[src/rtl/rx_cmd_decoder.sv]
// Command decoder sitting behind a UART receiver. It assembles multi-byte
// write, read and ALU commands from the received byte stream. Once a command
// is complete it issues single-cycle strobes toward the register file or ALU.
// Handshake: a strobe (WrEn/RdEn/ALU_EN) is a valid, and !DEST_BUSY is the
// ready. A transfer happens in a cycle where both are high. While DEST_BUSY
// is high, the ISS_* state and the Address/WrData/ALU_FUN fields hold still.
module rx_cmd_decoder #(
  parameter int DATA_WIDTH = 8,
  parameter int ADDR_WIDTH = 4,
  parameter int TIMEOUT    = 1024
) (
  input  logic                  CLK,
  input  logic                  RST,
  input  logic [DATA_WIDTH-1:0] RX_P_DATA,
  input  logic                  RX_D_VLD,
  input  logic                  PAR_ERR,
  input  logic                  FRM_ERR,
  input  logic                  DEST_BUSY,
  output logic                  WrEn,
  output logic                  RdEn,
  output logic                  ALU_EN,
  output logic [ADDR_WIDTH-1:0] Address,
  output logic [DATA_WIDTH-1:0] WrData,
  output logic [3:0]            ALU_FUN,
  output logic                  CMD_BUSY,
  output logic                  CMD_ERR,
  output logic                  OVR_ERR,
  output logic [3:0]            dbg_state
);

  typedef enum logic [3:0] {
    IDLE      = 4'd0,
    GET_WADDR = 4'd1,
    GET_WDATA = 4'd2,
    GET_RADDR = 4'd3,
    GET_OPA   = 4'd4,
    GET_OPB   = 4'd5,
    GET_FUN   = 4'd6,
    ISS_WR    = 4'd7,
    ISS_RD    = 4'd8,
    ISS_ALU   = 4'd9
  } state_t;

  localparam logic [DATA_WIDTH-1:0] CMD_WR  = DATA_WIDTH'(8'hAA);
  localparam logic [DATA_WIDTH-1:0] CMD_RD  = DATA_WIDTH'(8'hBB);
  localparam logic [DATA_WIDTH-1:0] CMD_OPS = DATA_WIDTH'(8'hCC);
  localparam logic [DATA_WIDTH-1:0] CMD_FUN = DATA_WIDTH'(8'hDD);

  // The counter times out when it would reach TIMEOUT-1. So it fires from
  // the value one below that, and the FSM leaves the GET_* state after
  // TIMEOUT-1 idle cycles.
  localparam int CW = (TIMEOUT > 2) ? $clog2(TIMEOUT) : 1;
  localparam logic [CW-1:0] TO_LAST = CW'(TIMEOUT - 2);

  state_t                  state;
  state_t                  wr_ret;   // where ISS_WR goes after its strobe
  logic [CW-1:0]           to_cnt;
  logic [ADDR_WIDTH-1:0]   addr_q;
  logic [DATA_WIDTH-1:0]   data_q;
  logic [3:0]              fun_q;
  logic                    clean;
  logic                    in_iss;

  assign clean  = RX_D_VLD && !PAR_ERR && !FRM_ERR;
  assign in_iss = (state == ISS_WR) || (state == ISS_RD) || (state == ISS_ALU);

  // Strobes are combinational so they fire in the first ISS_* cycle.
  assign WrEn      = (state == ISS_WR)  && !DEST_BUSY;
  assign RdEn      = (state == ISS_RD)  && !DEST_BUSY;
  assign ALU_EN    = (state == ISS_ALU) && !DEST_BUSY;
  assign Address   = addr_q;
  assign WrData    = data_q;
  assign ALU_FUN   = fun_q;
  assign CMD_BUSY  = (state != IDLE);
  assign dbg_state = state;

  // Command FSM, timeout counter, latched fields and the error pulses.
  always_ff @(posedge CLK) begin
    if (RST) begin
      state   <= IDLE;
      wr_ret  <= IDLE;
      to_cnt  <= '0;
      addr_q  <= '0;
      data_q  <= '0;
      fun_q   <= '0;
      CMD_ERR <= 1'b0;
      OVR_ERR <= 1'b0;
    end else begin
      CMD_ERR <= 1'b0;
      OVR_ERR <= 1'b0;
      if (state == IDLE) begin
        // An errored byte in IDLE is ignored silently.
        to_cnt <= '0;
        if (clean) begin
          if      (RX_P_DATA == CMD_WR)  state <= GET_WADDR;
          else if (RX_P_DATA == CMD_RD)  state <= GET_RADDR;
          else if (RX_P_DATA == CMD_OPS) state <= GET_OPA;
          else if (RX_P_DATA == CMD_FUN) state <= GET_FUN;
          else                           CMD_ERR <= 1'b1;
        end
      end else if (in_iss) begin
        // A byte arriving while a strobe is pending is dropped.
        if (RX_D_VLD) OVR_ERR <= 1'b1;
        if (!DEST_BUSY) state <= (state == ISS_WR) ? wr_ret : IDLE;
      end else begin
        // GET_* states: an accepted byte beats both the error abort and
        // the timeout.
        if (clean) begin
          to_cnt <= '0;
          case (state)
            GET_WADDR: begin
              addr_q <= RX_P_DATA[ADDR_WIDTH-1:0];
              state  <= GET_WDATA;
            end
            GET_WDATA: begin
              data_q <= RX_P_DATA;
              wr_ret <= IDLE;
              state  <= ISS_WR;
            end
            GET_RADDR: begin
              addr_q <= RX_P_DATA[ADDR_WIDTH-1:0];
              state  <= ISS_RD;
            end
            GET_OPA: begin
              addr_q <= '0;
              data_q <= RX_P_DATA;
              wr_ret <= GET_OPB;
              state  <= ISS_WR;
            end
            GET_OPB: begin
              addr_q <= ADDR_WIDTH'(1);
              data_q <= RX_P_DATA;
              wr_ret <= GET_FUN;
              state  <= ISS_WR;
            end
            GET_FUN: begin
              fun_q <= RX_P_DATA[3:0];
              state <= ISS_ALU;
            end
            default: state <= IDLE;
          endcase
        end else if (RX_D_VLD) begin
          to_cnt  <= '0;
          state   <= IDLE;
          CMD_ERR <= 1'b1;
        end else if (to_cnt == TO_LAST) begin
          to_cnt  <= '0;
          state   <= IDLE;
          CMD_ERR <= 1'b1;
        end else begin
          to_cnt <= to_cnt + 1'b1;
        end
      end
    end
  end

endmodule

[config.mk]
export PLATFORM = ihp-sg13g2
export DESIGN_NAME = rx_cmd_decoder
export DESIGN_NICKNAME = d
export VERILOG_FILES = /design/src/rtl/rx_cmd_decoder.sv
export SDC_FILE = /design/constraint.sdc
export NUM_CORES = 1
export LEC_CHECK = 0
export ABC_AREA = 1
export BUFFER_PORTS_ARGS = -buffer_cell sg13g2_buf_2
export CORE_ASPECT_RATIO = 1.75
export CORE_MARGIN = 20
export CORE_UTILIZATION = 35
export DETAILED_ROUTE_END_ITERATION = 16
export SYNTH_ARGS = -nofsm -noshare
export SYNTH_HDL_FRONTEND = slang
export SYNTH_SLANG_ARGS = --single-unit
[constraint.sdc]
create_clock -name CLK -period 2.6 [get_ports CLK]
set_input_delay 0.26 -clock CLK [delete_from_list [all_inputs] [get_ports CLK]]
set_output_delay 0.26 -clock CLK [all_outputs]
set_load 0.01 [all_outputs]
* Word level (Yosys, flattened, before mapping)
Index checks and enable logic that the tools add are counted.
** Storage, ports and cells
- Flip-flop bits (word level) :: 36
- Input port bits :: 14
- Output and inout bits :: 26
- Logic and storage cells :: 81
** Operators by class
- Add/subtract/negate cells :: 1
- Eq/ne operators :: 17
- Multiplexer cells :: 29
- Bitwise logic cells :: 2
- Reductions and logical operators :: 24
** Operators with widths (number)
- $mux 4 :: 12
- $eq 8x8->1 const B :: 4
- $mux 10 :: 3
- $pmux 4 s3 :: 2
- $reduce_and 4->1 :: 5
- $eq 4x3->1 const B :: 4
- $pmux 4 s4 :: 1
- $mux 1 :: 11
- $add 10x1->10 const B :: 1
- $eq 10x10->1 const B :: 1
- $eq 4x2->1 const B :: 2
- $eq 4x4->1 const B :: 2
- $reduce_bool 4->1 :: 2
- $reduce_bool 3->1 :: 2
- $reduce_or 3->1 :: 2
- $logic_and 1x1->1 :: 5
- $ne 5x1->1 const B :: 1
- $eq 4x1->1 const B :: 1
- $logic_not 4->1 :: 1
- $reduce_or 2->1 :: 2
- $logic_not 1->1 :: 3
- $ne 3x2->1 const B :: 1
- $logic_or 1x1->1 :: 2
- $ne 2x2->1 const B :: 1
- $not 1->1 :: 2

* Depth between registers and ports, before layout
Gate-level depths: netlist of run 1.
- Depth after elaboration :: 7
- Gate-level depth with buffers :: 11
- Mapped depth without buffers :: 11

* Least setup slack after synthesis of run 1
Ideal clock, no wire load.
- Kind :: input to register
- Start :: input port FRM_ERR
- End :: register wr_ret[1]
- Arrival :: 0.883 ns
- Required time :: 2.476 ns
- Path slack :: 1.593 ns
- Stages :: 6
- Buffers on the path :: 2
- Cells stage by stage :: nor3_2 nand2_1 buf_4 buf_4 a22oi_1 nor2_1
** On the way
- Longest elaborated chain between the ends :: 3
** RTL lines
- from (decl) :: line 17 : input logic FRM_ERR,
- $logic_not 1->1 :: line 64 : assign clean = RX_D_VLD && !PAR_ERR && !FRM_ERR;
- $logic_and 1x1->1 :: line 64
- $reduce_and 4->1 (no line)
- to (signal assigned) :: line 81 : wr_ret <= IDLE;
- to (signal assigned) :: line 117 : wr_ret <= IDLE;
- to (signal assigned) :: line 127 : wr_ret <= GET_OPB;
- to (decl) :: line 56 : state_t wr_ret;
Every way passes these cells.
A chain may end at the register's enable or synchronous reset.

* Final worst setup path of run 1
- Start :: register state[3] (netlist: dbg_state[3])
- End :: output port CMD_BUSY
** On the way
- Longest elaborated chain between the ends :: 1
** RTL lines
- from (decl) :: line 55 : state_t state;
- from (signal assigned) :: line 104 : if (!DEST_BUSY) state <= (state == ISS_WR) ? wr_ret : IDLE;
- $reduce_bool 4->1 :: line 74 : assign CMD_BUSY = (state != IDLE);
- to (decl) :: line 25 : output logic CMD_BUSY,
Every way passes these cells.

==> summary.txt, run 1 <==
Clock tree
  • Number of gates given a new drive strength after cts: 0
  • TritonCTS clock tree: done
  • Latest clock arrival within the worst-skew pair: 0.22 ns
  • Worst-path clk slew: 0.04 ns
  • CTS Buf Count: 9
  • Root buf cell: sg13g2_buf_4
  • Hold-fix buffers at CTS: 0
  • CTS H-tree depth: 3
  • Clock tree sinks: 35
  • Post-CTS setup buffer count: 0
  • Clock tree buffer depth: 2

Setup path
  • Minimum setup slack among reg-to-reg paths: 1.39 ns
  • Highest cell delay on the worst timing path: 0.22 ns
  • Data required time of the worst path: 2.34 ns
  • Highest net fanout along the worst path: 6
  • FF-to-FF End: WrData[7]
  • Kind of cell adding the most delay to the critical path: simple AND/OR/NAND/NOR gates
  • Arrival time worst endpoint: 1.01 ns
  • Beginning of the worst register-to-register path: dbg_state[1]
  • Cell with the largest stage delay on the worst path: sg13g2_dfrbpq_1
  • Cell chain of the critical path: nor2_1, nor2b_2, inv_1, buf_2
  • Worst Path Buf+Inv: 2
  • Critical Path Sink Type: output port
  • Cells on worst reg2reg path: 8
  • Worst Path Class, Setup: reg -> out
  • Critical Path Source Type: flip-flop

Worst hold path
  • Hold depth: 2
  • Hold/Removal Path Class: in -> reg
  • Worst hold path startpoint: RST
  • Worst Hold Endpoint: OVR_ERR

Run
  • Max cap viols: 0

Timing
  • Relative max-transition margin: 85.8%
  • Final-report hold violation count: 0
  • Worst Hold Slack: 0.200 ns
  • Pins over their fanout limit: 0
  • Layout Skew: 0.00670 ns
  • Fin Setup TNS: 0 ns
  • Setup repair after global routing missed its margin: false
  • Clock period minus final worst setup slack: 1.27 ns
  • Tightest Pin Transition: 0.356 ns
  • Max-slew violation count: 0
  • Setup violators final: 0
  • Achievable Freq: 0.790 GHz
  • Final Cycle Share: 48.7%

Place
  • Count of placed standard cells including taps: 317
  • PortBufs: 39
  • HPWL after DPL: 5570 um
  • Placer's final routability congestion estimate: 0.519

Detailed routing
  • Total wire length: 6870 um
  • Total via count in the routed design: 1751
  • Via/cell ratio: 5.29
  • Count of nets left with antenna violations after detail routing: 0
  • 1st-pass router iterations: 4
  • Iteration-0 DRC count of the detailed router: 109
  • Post-route DRC: 0
  • Avg WL per Cell: 20.8 um

Die
  • Die area: 19800 um2
  • Die height: 172 um
  • Starting Density: 36.2%
  • Total core area: 9620 um2
  • Number of cell rows: 34
  • # IOs: 40
  • Tapcell count: 0
  • Die X-Extent: 115 um

Global routing
  • Maximum number of pins on one net before global-route repair: 9
  • Via count of the first global-routing pass: 1708
  • Total grt overflow: 0
  • Antenna violations before repair: 0
  • Combined global-route utilization of all metal layers: 5.16%
  • Wire length of the first global-routing pass: 10800 um

Synth
  • Ranking of synthesized cells by area: sg13g2_dfrbpq_1 (49%), sg13g2_nand2_1 (7.3%), sg13g2_nor2_1 (7.3%)
  • Leading area contributor after synthesis: sg13g2_dfrbpq_1
  • Synth warn: 1
  • Sequential cell area fraction in the yosys report: 49.2%
  • Number of different library cells in the post-synthesis netlist: 29
  • Total of flip-flops plus latches after synthesis: 35
  • Average instance area after synthesis: 14.3 um2
  • Summed instance area of the synthesized netlist: 3480 um2
  • Fraction of synthesized cell area taken by the top area cell type: 49.2%
  • Synthesized netlist cell count: 243
  • Commonest cells post-synth: sg13g2_dfrbpq_1 (35), sg13g2_nand2_1 (35), sg13g2_nor2_1 (35)
  • Top FF cell, synth: sg13g2_dfrbpq_1

Pwr
  • Maximum ir drop on the vdd rail: 0.00241 V
  • Power Density: 323 nW/um2
  • Static leakage: 345 nW

Layout
  • Layout net count: 342
  • Footprint of the multi-input gates: 1510 um2
  • Share of final-layout standard cells stronger than drive strength 1: 21.5%
  • Count of fill cells added during filler insertion: 630
  • Register area: 1710 um2
  • Diode count: 0
  • Final standard cell count with taps included and fillers excluded: 331
  • Synthesis-to-layout area growth: 21.5%

Status
  • Status: finished, final reports clean
[metal layers]
metal   up-vias  wire [um]  GRT usage, %
Metal3       45       2610          6.62
Metal4        0        412         0.572
Metal5        -          0             0
Metal1      958          -             -
Metal2      748       3840          14.8
[kinds of logic after synthesis]
| logic type | synth area share (%) |
|---|---|
| XOR/XNOR | 1.25 |
| AND/OR/NAND/NOR | 28.5 |
| other | 0.208 |
| AO/OA/AOI/OAI | 13.5 |
| flip-flops | 49.2 |
| buffers and inverters | 7.30 |
[cell usage in the layout (no fill, tap or decap), types with 6 or more instances in the layout]
master	Yosys	routed
sg13g2_buf_2	2	39
sg13g2_dfrbpq_1	35	35
sg13g2_tiehi	1	35
sg13g2_nand2_1	35	35
sg13g2_nor2_1	35	35
sg13g2_inv_1	26	31
sg13g2_a21oi_1	21	21
sg13g2_o21ai_1	16	16
sg13g2_nand3_1	10	10
sg13g2_nor3_1	10	10
sg13g2_a22oi_1	10	10
sg13g2_buf_4	2	9
sg13g2_buf_1	2	7
sg13g2_nor2b_1	6	6
[flip-flops by register name (all words and copies together), names as in the netlist]
name       count
dbg_state      4
OVR_ERR        1
ALU_FUN        4
Address        4
WrData         8
to_cnt        10
wr_ret         3
CMD_ERR        1
[worst max path at each step]
| stage | slack [ns] | cells past startpoint | startpoint | end |
|---|---|---|---|---|
| 2_1_floorplan | 1.59 | 6 | FRM_ERR | wr_ret[1] |
| 3_3_place_gp | 1.33 | 7 | RX_D_VLD | WrData[2] |
| 3_5_place_dp | 1.30 | 7 | RX_D_VLD | WrData[4] |
| 4_1_cts | 1.30 | 4 | dbg_state[3] | CMD_BUSY |
| 5_1_grt | 1.21 | 4 | dbg_state[3] | CMD_BUSY |
| 6_report | 1.33 | 4 | dbg_state[3] | CMD_BUSY |
[worst reg2reg max path, stage delays in order (launching register included)]
cell and delay (ns):
sg13g2_dfrbpq_1 0.23, sg13g2_inv_2 0.09, sg13g2_nor2_1 0.09, sg13g2_nand2_1 0.07, sg13g2_nand2_1 0.05, sg13g2_nand2_1 0.19
sg13g2_buf_1 0.20, sg13g2_o21ai_1 0.12, sg13g2_a21oi_1 0.05
[through the flow]
step	total power (W)	util, %	worst slack [ns]	cell area, um2
2_1_floorplan	0.00101	-	1.59	3730
3_3_place_gp	0.00111	42.3	1.33	4070
3_5_place_dp	0.00111	42.3	1.30	4070
4_1_cts	0.00138	43.9	1.30	4230
5_1_grt	0.00144	43.9	1.21	4230
6_report	0.00136	43.9	1.33	4230
[power by group]
group | internal, W | total, W | switching [W]
Clock | 0.000132 | 0.000264 | 0.000131
Combinational | 0.0000977 | 0.000280 | 0.000183
Sequential | 0.000796 | 0.000820 | 0.0000245
[final cells by class]
type | count | area share, %
Tie cell | 35 | 6.01
Timing Repair Buffer | 46 | 9.57
Multi-Input combinational cell | 169 | 35.6
Clock buffer | 9 | 3.09
Inverter | 32 | 4.55
Clock inverter | 5 | 0.644
Sequential cell | 35 | 40.5
Note: power is estimated with default switching activity, not from simulation.
==> run 2: changes to the inputs <==
clock period = 1.1 ns   (was 2.6 ns; I/O delays follow)
==> run 2 against run 1 <==
  * Clock power increased by 140%
  * Core utilization increased by 3.7 points
  * Count of clock-buffer cells in the layout unchanged
  * Via count increased by 8.1%
  * Largest cell class unchanged
==> summary.txt, run 2 (same netlist as run 1, synthesis figures left out) <==
Setup path
  • Worst Path Class, Setup: reg -> reg
  • Critical Path Source Type: flip-flop
  • Highest net fanout along the worst path: 4
  • Arrival time worst endpoint: 1.16 ns
  • Critical Path Sink Type: flip-flop
  • Data required time of the worst path: 1.21 ns

Timing
  • Final-report hold violation count: 0
  • Setup repair after global routing missed its margin: true
  • Layout Skew: 0.00680 ns
  • Max-slew violation count: 0
  • Worst Hold Slack: 0.0496 ns
  • Clock period minus final worst setup slack: 1.05 ns
  • Setup violators final: 0
  • Achievable Freq: 0.956 GHz
  • Relative max-transition margin: 90.8%
  • Final Cycle Share: 95.1%
  • Tightest Pin Transition: 0.230 ns
  • Pins over their fanout limit: 0

Pwr
  • Pint: 0.00254 W
  • Maximum ir drop on the vdd rail: 0.00386 V
  • Sum of internal, switching and leakage power: 0.00341 W
  • Power spent charging and discharging nets: 0.000866 W
  • Clock network fraction of total power: 18.3%
  • Comb pwr share: 24.6%
  • Power Density: 744 nW/um2
  • Sequential Power Share: 57.1%
  • Static leakage: 328 nW
  • Switch share: 25.4%

Clock tree
  • Latest clock arrival within the worst-skew pair: 0.23 ns
  • Clock tree sinks: 35
  • CTS H-tree depth: 3
  • Root buf cell: sg13g2_buf_4
  • TritonCTS clock tree: done
  • Clock tree buffer depth: 2
  • CTS Buf Count: 9
  • Worst-path clk slew: 0.04 ns

Die
  • # IOs: 40
  • Die height: 172 um
  • Tapcell count: 0
  • Number of cell rows: 34
  • Total core area: 9620 um2
  • Die area: 19800 um2
  • Starting Density: 36.2%
  • Die X-Extent: 115 um

Layout
  • Layout net count: 375
  • Register name with the most flops: to_cnt
  • Most common library cell in the layout ignoring fill and taps: sg13g2_buf_2
  • Share of final-layout standard cells stronger than drive strength 1: 28.0%
  • Diode count: 0
  • Synthesis-to-layout area growth: 31.7%
  • Count of fill cells added during filler insertion: 616
  • Largest register FFs: 10
  • Commonest cells after routing, fill and taps aside: sg13g2_buf_2 (45), sg13g2_tiehi (35), sg13g2_inv_1 (30), sg13g2_nor2_1 (30), sg13g2_buf_1 (30)

Worst hold path
  • Hold/Removal Path Class: in -> reg

Status
  • Status: finished, final reports clean

Global routing
  • Via count of the first global-routing pass: 1775
  • Maximum number of pins on one net before global-route repair: 9
  • Total grt overflow: 0
  • Antenna violations before repair: 0
  • Wire length of the first global-routing pass: 11200 um
  • Combined global-route utilization of all metal layers: 5.33%

Detailed routing
  • Via/cell ratio: 5.20
  • Post-route DRC: 0
  • 1st-pass router iterations: 4
  • Count of nets left with antenna violations after detail routing: 0
  • Total via count in the routed design: 1893
  • Total wire length: 7440 um
  • Avg WL per Cell: 20.4 um
  • Iteration-0 DRC count of the detailed router: 108
  • Metal3 routed WL: 2700 um
  • Metal2 Routed Length: 4510 um
  • Metal4 wirelength from detailed routing: 225 um

Place
  • HPWL after DPL: 6110 um
  • PortBufs: 39
  • Placer's final routability congestion estimate: 0.512

Run
  • Max cap viols: 0
==> run 2: metrics by stage <==
stage / std cells / instance area, um2 / setup TNS, ns / util (%) / setup WS [ns]
after global placement: 344 / 4290 / -0.104 / 44.6 / -0.0231
after global routing: 364 / 4580 / -0.0414 / 47.6 / -0.0204
after floorplan: 277 / 3730 / 0 / - / 0.115
after CTS: 358 / 4470 / 0 / 46.4 / 0.00535
final: 364 / 4580 / 0 / 47.6 / 0.0542
after detailed placement: 344 / 4290 / -0.198 / 44.6 / -0.0438
==> run 2: final cells by class <==
class,count,area (um2),share of cell area (%)
clock buffer,9,131,2.85
clock inverter,5,27.2,0.594
inverter,32,194,4.23
multi-input combinational,169,1550,33.7
sequential,35,1730,37.8
tie,35,254,5.54
timing repair buffer,79,702,15.3
==> run 2: critical path, cell delays in order, from the launching register on <==
cell and delay (ns):
sg13g2_dfrbpq_2 0.21, sg13g2_inv_2 0.05, sg13g2_nor2_2 0.11, sg13g2_nand2b_2 0.09
sg13g2_nand2_2 0.06, sg13g2_nor2_2 0.05, sg13g2_nor2b_2 0.09, sg13g2_buf_2 0.11
sg13g2_nand3_1 0.08, sg13g2_nand2_1 0.06, sg13g2_nor2_2 0.03
==> run 2: timing repair <==
action	CTS	global route
resized for setup	4	26
endpoints found under the setup margin	6	26
pin swaps	0	4
hold buffers	0	0
hold endpoints to repair	0	0
setup buffers	0	6
==> run 2: routing by layer <==
metal / track usage [%] / share of wire [%]
Metal5: 0 / 0
Metal4: 0 / 3.0
Metal3: 6.71 / 36
Metal2: 16.1 / 61
==> run 2: final timing paths <==
check | startpoint | cells past startpoint | slack (ns) | endpoint
setup reg to reg | dbg_state[2] | 10 | 0.05 | dbg_state[3]
hold reg to reg | WrData[0] | 2 | 0.29 | WrData[0]
setup / recovery | dbg_state[2] | 10 | 0.05 | dbg_state[3]
hold / removal | RST | 2 | 0.05 | OVR_ERR
==> run 2: power groups by stage <==
stage	combinational (W)	clock, W	sequential (W)
6_report	0.000839	0.000624	0.00195
5_1_grt	0.000917	0.000711	0.00196
4_1_cts	0.000780	0.000650	0.00194
3_5_place_dp	0.000766	0	0.00196
3_3_place_gp	0.000756	0	0.00195
2_1_floorplan	0.000411	0	0.00197
